### src/rtl/or_gate_xor.sv
// Bitwise OR built from XOR/AND, with a registered copy, a valid flag and a
// saturating count of cycles on which the OR result was nonzero.
`default_nettype none

module or_gate_xor #(
   parameter int WIDTH = 1,
   parameter int CNT_W = 16
) (
   input  logic             clk,
   input  logic             rst,
   input  logic [WIDTH-1:0] a,
   input  logic [WIDTH-1:0] b,
   output logic [WIDTH-1:0] y,
   output logic [WIDTH-1:0] y_q,
   output logic             y_vld,
   output logic [CNT_W-1:0] act_cnt,
   output logic             act_sat
);

   // a|b == (a^b)^(a&b): the XOR term covers 01/10, the AND term covers 11,
   // and the two are never both set, so the outer XOR acts as the OR.
   assign y       = (a ^ b) ^ (a & b);
   assign act_sat = &act_cnt;

   // NOTE: sequential state uses non-blocking assignments so every register
   // samples pre-edge values; the reset here is synchronous, so rst is only
   // examined on the rising edge and is not in the sensitivity list.
   always_ff @(posedge clk) begin
      if (rst) begin
         y_q     <= '0;
         y_vld   <= 1'b0;
         act_cnt <= '0;
      end else begin
         y_q   <= y;
         y_vld <= 1'b1;
         if ((|y) && !act_sat)
            act_cnt <= act_cnt + CNT_W'(1);
      end
   end

endmodule

`default_nettype wire

### config.mk
export PLATFORM = asap7
export DESIGN_NAME = or_gate_xor
export DESIGN_NICKNAME = d
export VERILOG_FILES = /design/src/rtl/or_gate_xor.sv
export SDC_FILE = /design/constraint.sdc
export NUM_CORES = 1
export LEC_CHECK = 0
export BUFFER_PORTS_ARGS = -buffer_cell BUFx3_ASAP7_75t_R
export CORE_UTILIZATION = 30
export CORNER = TC
export CTS_CLUSTER_DIAMETER = 8
export DETAILED_ROUTE_END_ITERATION = 8
export RECOVER_POWER = 100
export SYNTH_ARGS = -nofsm -noshare
export SYNTH_HDL_FRONTEND = slang
export SYNTH_SLANG_ARGS = --single-unit
### constraint.sdc
# times in ps, capacitances in fF
create_clock -name clk -period 280 [get_ports clk]
set_input_delay 14 -clock clk [delete_from_list [all_inputs] [get_ports clk]]
set_output_delay 14 -clock clk [all_outputs]
set_load 2 [all_outputs]
Yosys cells after proc, flatten, opt, wreduce, memory -nomap -nowiden
Cells that the tools add are included.

storage, ports and cells
  register bits = 18
  bits in latches = 0
  memory bits (writable) = 0
  bits in read-only memories = 0
  bits of input ports = 4
  output and inout port bits = 20
  logic and storage cells = 11
  memories = 0

cells by class
  $add $sub $neg = 1
  multipliers = 0
  div/mod/pow operators = 0
  magnitude comparators = 0
  eq/ne operators = 0
  shifts and indexed selects = 0
  muxes and demuxes = 1
  bitwise operators = 3
  reduce and logical (&&, ||, !) cells = 3

operator list
  kind                                            number
  adder 16 x 1 -> 16 bit (second input constant)  1
  AND reduction 16 bit                            1
  bitwise XOR 1 bit                               2
  bitwise AND 1 bit                               1
  logical AND 1 bit                               1
  logical NOT 1 bit                               1
  two-way mux 1 bit                               1

Longest topological paths before layout
Gate-level depths: netlist (run 1).

  depth in word-level cells = 3
  depth in mapped cells = 5
  mapped depth without buffers = 5

Worst setup path after synthesis (run 1)
No wires, ideal clock.

  path type = reg2reg
  start = register act_cnt[0]
  end = register act_cnt[10]
  library setup time = 20.9 ps
  arrival time = 240.3 ps
  required time = 259.1 ps
  path slack = 18.8 ps
  cell stages (with the launch flop) = 6
  buffers on the path = 0
  period minus slack after synthesis = 261.2 ps
  path through = DFFHQNx1 OR4x1 OR3x2 OR3x1 OR2x2 AOI211x1

on the way
  word-level cells in the longest chain between the ends = 3
  elaborated cells on any way between the ends = 4
  those cells by class = add/sub (1); reduce/logical (3)

ends and longest elaborated chain
  element                                                                         RTL line  text
  start, declared                                                                 16        output logic [CNT_W-1:0] act_cnt,
  start signal, assigned                                                          37        act_cnt <= act_cnt + CNT_W'(1);
  parallel branches: the longest is 3 deep, another holds adder 16 x 1 -> 16 bit  -

Several ways; the timed one is not identified.
A chain may end at the register's enable or synchronous reset.

Final worst setup path (run 1)
  start = register act_cnt[4]
  end = register act_cnt[13]

The elaborated chain is that of the path after synthesis.

==> results of run 1 <==
[worst min-delay path: cells and delay by family]
family / cells / cell delay (ps)
buffers and inverters: 3 / 50
AO/OA/AOI/OAI: 1 / 8
[path summary, 6_finish.rpt]
path                            slack (ps)                     start  depth (start not counted)                        to
worst max-delay path                    14   act_cnt[4]$_SDFFE_PP0P_                          5  act_cnt[13]$_SDFFE_PP0P_
worst min register to register          55  act_cnt[15]$_SDFFE_PP0P_                          1  act_cnt[15]$_SDFFE_PP0P_
worst max register to register          14   act_cnt[4]$_SDFFE_PP0P_                          5  act_cnt[13]$_SDFFE_PP0P_
worst min-delay path                     9                       rst                          4  act_cnt[15]$_SDFFE_PP0P_
[cell families after synthesis]
logic type	after synthesis	synth area share
simple gates	43	0.323
buf+inv	21	0.0748
xor+xnor	3	0.0380
compound gates	15	0.150
flops	18	0.414
[report_power, final]
group | leakage, nW | internal, mW | switching, mW | total [mW]
sequential | 3.98 | 0.0772 | 0.000710 | 0.0780
clock | 0.341 | 0.0176 | 0.0248 | 0.0424
combinational | 10.5 | 0.00692 | 0.00719 | 0.0141
[per-layer routing]
layer / vias to the layer above / wire length [um] / track usage
M5: 0 / 9 / 0.0113
M3: 46 / 97 / 0.0773
M2: 480 / 96 / 0.0902
M7: - / 0 / 0
M4: 11 / 25 / 0.0268
M6: 0 / 0 / 0
M1: 396 / - / -
[sequential cells by signal, indices dropped and copies added (netlist names)]
| register | count |
|---|---|
| act_cnt | 16 |
| y_q | 1 |
| y_vld | 1 |
[cell usage in the layout (no fill, tap or decap), drive strengths merged]
cell | netlist | routed
BUF | 1 | 34
INV | 20 | 20
DFFHQN | 18 | 18
OR3 | 10 | 10
AND3 | 9 | 9
AO21 | 6 | 6
NAND2 | 6 | 6
OR4 | 5 | 5
AND2 | 5 | 5
OR2 | 3 | 3
NOR2 | 3 | 3
XNOR2 | 3 | 3
OAI21 | 3 | 3
AOI211 | 2 | 2
NOR3 | 1 | 1
AO211 | 1 | 1
AND4 | 1 | 1
AOI221 | 1 | 1
OA211 | 1 | 1
AOI21 | 1 | 1
[cell type report]
cell class	count	share of cell area
timing repair buffer	30	0.138
inverter	20	0.0529
sequential	18	0.317
tap	46	0.0811
multi-input combinational	61	0.390
clock buffer	4	0.0203
[stage by stage]
step | setup WS, ps | power, mW | hold WS, ps
after CTS | 18.2 | 0.136 | 7.28
after global placement | 23.4 | 0.0960 | 29.5
after detailed placement | 20.4 | 0.0960 | 29.9
final | 14.3 | 0.134 | 9.26
after global routing | 10.2 | 0.138 | 8.80
after floorplan | 18.8 | 0.0896 | 8.71
==> impl_metrics.json, run 1 <==
{
  "diodes": 0,
  "grt_max_degree": 16,
  "root_buffer": "BUFx2",
  "yosys_warnings": 1,
  "cpMaxStageDelayCell": "DFFHQNx1",
  "pwr_density_cell_nw_per_um2": 8120,
  "die_w_um": 8.50,
  "finalClockSkew_ps": 3.68,
  "cp-start-kind": "register",
  "postCtsSetupRepairBufs": 0,
  "avgRoutedWirePerCell_um": 1.27,
  "fin_nets": 138,
  "final_area_sq_um": 16.5,
  "cts_sinks": 18,
  "coreArea_sq_um": 39.9,
  "portBuffers": 23,
  "netlist_instances": 100,
  "nFillCells": 243,
  "die_y_um": 8.50,
  "syn_nets": 104,
  "outcome": "complete, no violations",
  "maxSlewHeadroom": 0.691,
  "period_minus_slack_ps": 266,
  "yosys_register_bits": 18,
  "drc": 0,
  "finish.utilization": 0.415,
  "avgSynthCellArea_sq_um": 0.127,
  "num_vias": 933,
  "clk_pin_slew_ps": 33,
  "ctsResizeCount": 0,
  "worst_slew_pin_slew_ps": 98.8,
  "yosys_most_used_dff": "DFFHQNx1",
  "drtAntennaViolNets": 0,
  "crit_buf_inv": 0,
  "leakagePower_nw": 14.8,
  "max_freq_mhz": 3760,
  "dpl_cell_area_sq_um": 16.4,
  "crit_chain": "OR4x1 > OR3x1 > AO211x2 > OR3x1 > AOI221x1",
  "synth_top_area_share": 0.414,
  "slew_violations": 0,
  "synth_area_leaders": "DFFHQNx1 (41%), INVx1 (6.9%), OR3x1 (6.2%), AND3x1 (4.8%), AO21x1 (4.1%)",
  "clockBufferDepth": 2,
  "area.sequential_sq_um": 5.25,
  "cts_max_level": 1,
  "instances_no_fill": 179,
  "hp-class": "in -> reg",
  "rsz0062_at_grt": "false",
  "synth-seq-area-share": 0.414,
  "worst_path_most_repeated_cell": "OR3x1",
  "clock_latency_ps": 45,
  "setup.worst_path.class": "reg -> reg",
  "die_area_sq_um": 72.2,
  "area_growth_pct": 30.6,
  "drt_wl_total_um": 228,
  "grt-ovfl-total": 0,
  "multi_input_area_sq_um": 6.46,
  "synth_area_sq_um": 12.7,
  "finalHoldViolations": 0,
  "grt_pass1_wl_um": 381,
  "synth_cell_type_count": 22,
  "arrival_ps": 298,
  "num_io_pins": 24,
  "cap_violations": 0,
  "finalSetupViolCount": 0,
  "cpPeakStageDelay_ps": 73,
  "dp.cells": 173,
  "cp_max_fo": 6,
  "synthTopCellsByCount": "INVx1 (20), DFFHQNx1 (18), OR3x1 (9)",
  "cts_buffers": 3,
  "post-dp-hpwl_um": 182,
  "drt_iter0_markers": 15,
  "synth-async-reset-ratio": 0,
  "tns_ps": 0,
  "synth_largest_area_cell": "DFFHQNx1",
  "gp_congestion": 0.511,
  "drive_gt1_frac": 0.376,
  "drt-pass1-iter-count": 2,
  "vdd_ir_drop_max_mv": 2.10,
  "cts_hold_buf": 2,
  "start_util": 0.318,
  "vias_per_cell": 5.21,
  "cp.required_ps": 312,
  "yosysMostFrequentCell": "INVx1",
  "rows": 23,
  "track_usage": 0.0419,
  "crit_family": "simple AND/OR/NAND/NOR gates",
  "period_share": 0.949,
  "cts_tree": "built",
  "grt_pass1_vias": 928,
  "end_kind": "register"
}
No activity file was read; power rests on OpenSTA's default activity.
==> run 2: changes to the inputs <==
--- a/config.mk
+++ b/config.mk
@@ -6,11 +6,13 @@
 export NUM_CORES = 1
 export LEC_CHECK = 0
 export BUFFER_PORTS_ARGS = -buffer_cell BUFx3_ASAP7_75t_R
+export CORE_ASPECT_RATIO = 1.25
 export CORE_UTILIZATION = 30
 export CORNER = TC
 export CTS_CLUSTER_DIAMETER = 8
 export DETAILED_ROUTE_END_ITERATION = 8
 export RECOVER_POWER = 100
+export REMOVE_ABC_BUFFERS = 1
 export SYNTH_ARGS = -nofsm -noshare
 export SYNTH_HDL_FRONTEND = slang
 export SYNTH_SLANG_ARGS = --single-unit
==> impl_metrics.json, run 2 (same netlist as run 1, synthesis figures left out) <==
{
  "drt-pass1-iter-count": 2,
  "grt_pass1_vias": 945,
  "period_share": 0.954,
  "cp.required_ps": 311,
  "drt_wl_total_um": 235,
  "finalSetupViolCount": 0,
  "finalClockSkew_ps": 3.53,
  "cp-start-kind": "register",
  "period_minus_slack_ps": 267,
  "drt-m2-wl_um": 90,
  "num_vias": 923,
  "area_growth_pct": 32.0,
  "post-dp-hpwl_um": 187,
  "cts_max_level": 1,
  "grt-ovfl-total": 0,
  "layout_setup_ws_ps": 12.9,
  "die_y_um": 9.27,
  "cap_violations": 0,
  "leakagePower_nw": 14.8,
  "portBuffers": 23,
  "tns_ps": 0,
  "grt_pass1_wl_um": 393,
  "vdd_ir_drop_max_mv": 3.17,
  "cts_tree": "built",
  "largest_register_ffs": 16,
  "wl_m3_um": 113,
  "drtAntennaViolNets": 0,
  "biggestRegsByFlops": "act_cnt (16), y_q (1), y_vld (1)",
  "cts_buffers": 3,
  "rsz0062_at_grt": "false",
  "crit_buf_inv": 0,
  "worst_path_most_repeated_cell": "OR3x1",
  "outcome": "complete, no violations",
  "hp-class": "in -> reg",
  "clk_pin_slew_ps": 32,
  "slew_violations": 0,
  "finalHoldViolations": 0,
  "drive_gt1_frac": 0.376,
  "root_buffer": "BUFx2",
  "instances_no_fill": 185,
  "r2r_slack_ps": 13,
  "max_freq_mhz": 3740,
  "fin_nets": 138,
  "crit_chain": "OR4x1 > OR3x1 > OR3x1 > OR2x2 > AOI211x1",
  "p_total_mw": 0.134,
  "cts_sinks": 18,
  "diodes": 0,
  "end_kind": "register",
  "vias_per_cell": 4.99,
  "drt_iter0_markers": 6,
  "final_common_cell": "BUFx2",
  "dp.cells": 179,
  "dp_slack_ps": 19.1,
  "wl_m4_um": 25,
  "whs_ps": 10.8,
  "clock_latency_ps": 45,
  "gp_congestion": 0.483,
  "cp_max_fo": 6,
  "grt_max_degree": 16,
  "rows": 26,
  "cpMaxStageDelayCell": "DFFHQNx1",
  "maxSlewHeadroom": 0.679,
  "ctsResizeCount": 0,
  "worst_slew_pin_slew_ps": 103,
  "num_io_pins": 24,
  "pwr_density_cell_nw_per_um2": 7990,
  "drc": 0,
  "die_w_um": 7.81,
  "avgRoutedWirePerCell_um": 1.27,
  "track_usage": 0.0419,
  "die_area_sq_um": 72.4,
  "coreArea_sq_um": 40.6,
  "setup.worst_path.class": "reg -> reg",
  "clockBufferDepth": 2,
  "max_flop_register": "act_cnt",
  "arrival_ps": 298,
  "cpPeakStageDelay_ps": 73,
  "start_util": 0.312,
  "nFillCells": 224,
  "crit_family": "simple AND/OR/NAND/NOR gates",
  "mostFrequentLayoutCells": "BUFx2 (26), INVx1 (20), DFFHQNx1 (18), OR3x1 (10)",
  "postCtsSetupRepairBufs": 0
}
==> run 2: cell counts in the layout (fill, tap and decap cells not counted) <==
No cell type changed its count.
==> run 2: path summary, 6_finish.rpt <==
kind                         endpoint                      from  cells past startpoint
max reg2reg  act_cnt[10]$_SDFFE_PP0P_   act_cnt[4]$_SDFFE_PP0P_                      5
min          act_cnt[15]$_SDFFE_PP0P_                       rst                      4
max          act_cnt[10]$_SDFFE_PP0P_   act_cnt[4]$_SDFFE_PP0P_                      5
min reg2reg  act_cnt[15]$_SDFFE_PP0P_  act_cnt[15]$_SDFFE_PP0P_                      1
==> run 2: per-layer routing <==
layer / track usage / up-vias / part of all wire
M6: 0 / 0 / 0
M7: 0 / - / 0
M5: 0.0127 / 0 / 0.021
M2: 0.0828 / 476 / 0.38
M4: 0.0236 / 11 / 0.11
M3: 0.0853 / 40 / 0.48
M1: - / 396 / -
==> run 2: area by class of cell <==
cell class,instances,area [sq um],share of cell area
clock buffer,4,0.335,0.0201
inverter,20,0.875,0.0523
multi-input combinational,61,6.46,0.386
sequential,18,5.25,0.314
tap,52,1.52,0.0907
timing repair buffer,30,2.29,0.137
==> run 2: timing repair <==
| item | in CTS | in global routing |
|---|---|---|
| hold endpoints to repair | 3 | 0 |
| hold buffers | 2 | 0 |
| setup endpoints to repair | 0 | 0 |
==> run 2: per-stage QoR <==
step	util	cell area (sq um)
after floorplan	-	12.6
after global placement	0.408	16.6
after detailed placement	0.408	16.6
after CTS	0.420	17.0
after global routing	0.412	16.7
final	0.412	16.7
==> run 2: worst min-delay path: cells and delay by family <==
family                 cells  cell delay, ps
buffers and inverters      3              51
AO/OA/AOI/OAI              1               8
==> run 2: where the power goes <==
group	internal (mW)	switching [mW]	leakage, nW
Clock	0.0176	0.0238	0.341
Sequential	0.0773	0.000953	3.98
Combinational	0.00692	0.00714	10.5
Total	0.102	0.0319	14.8
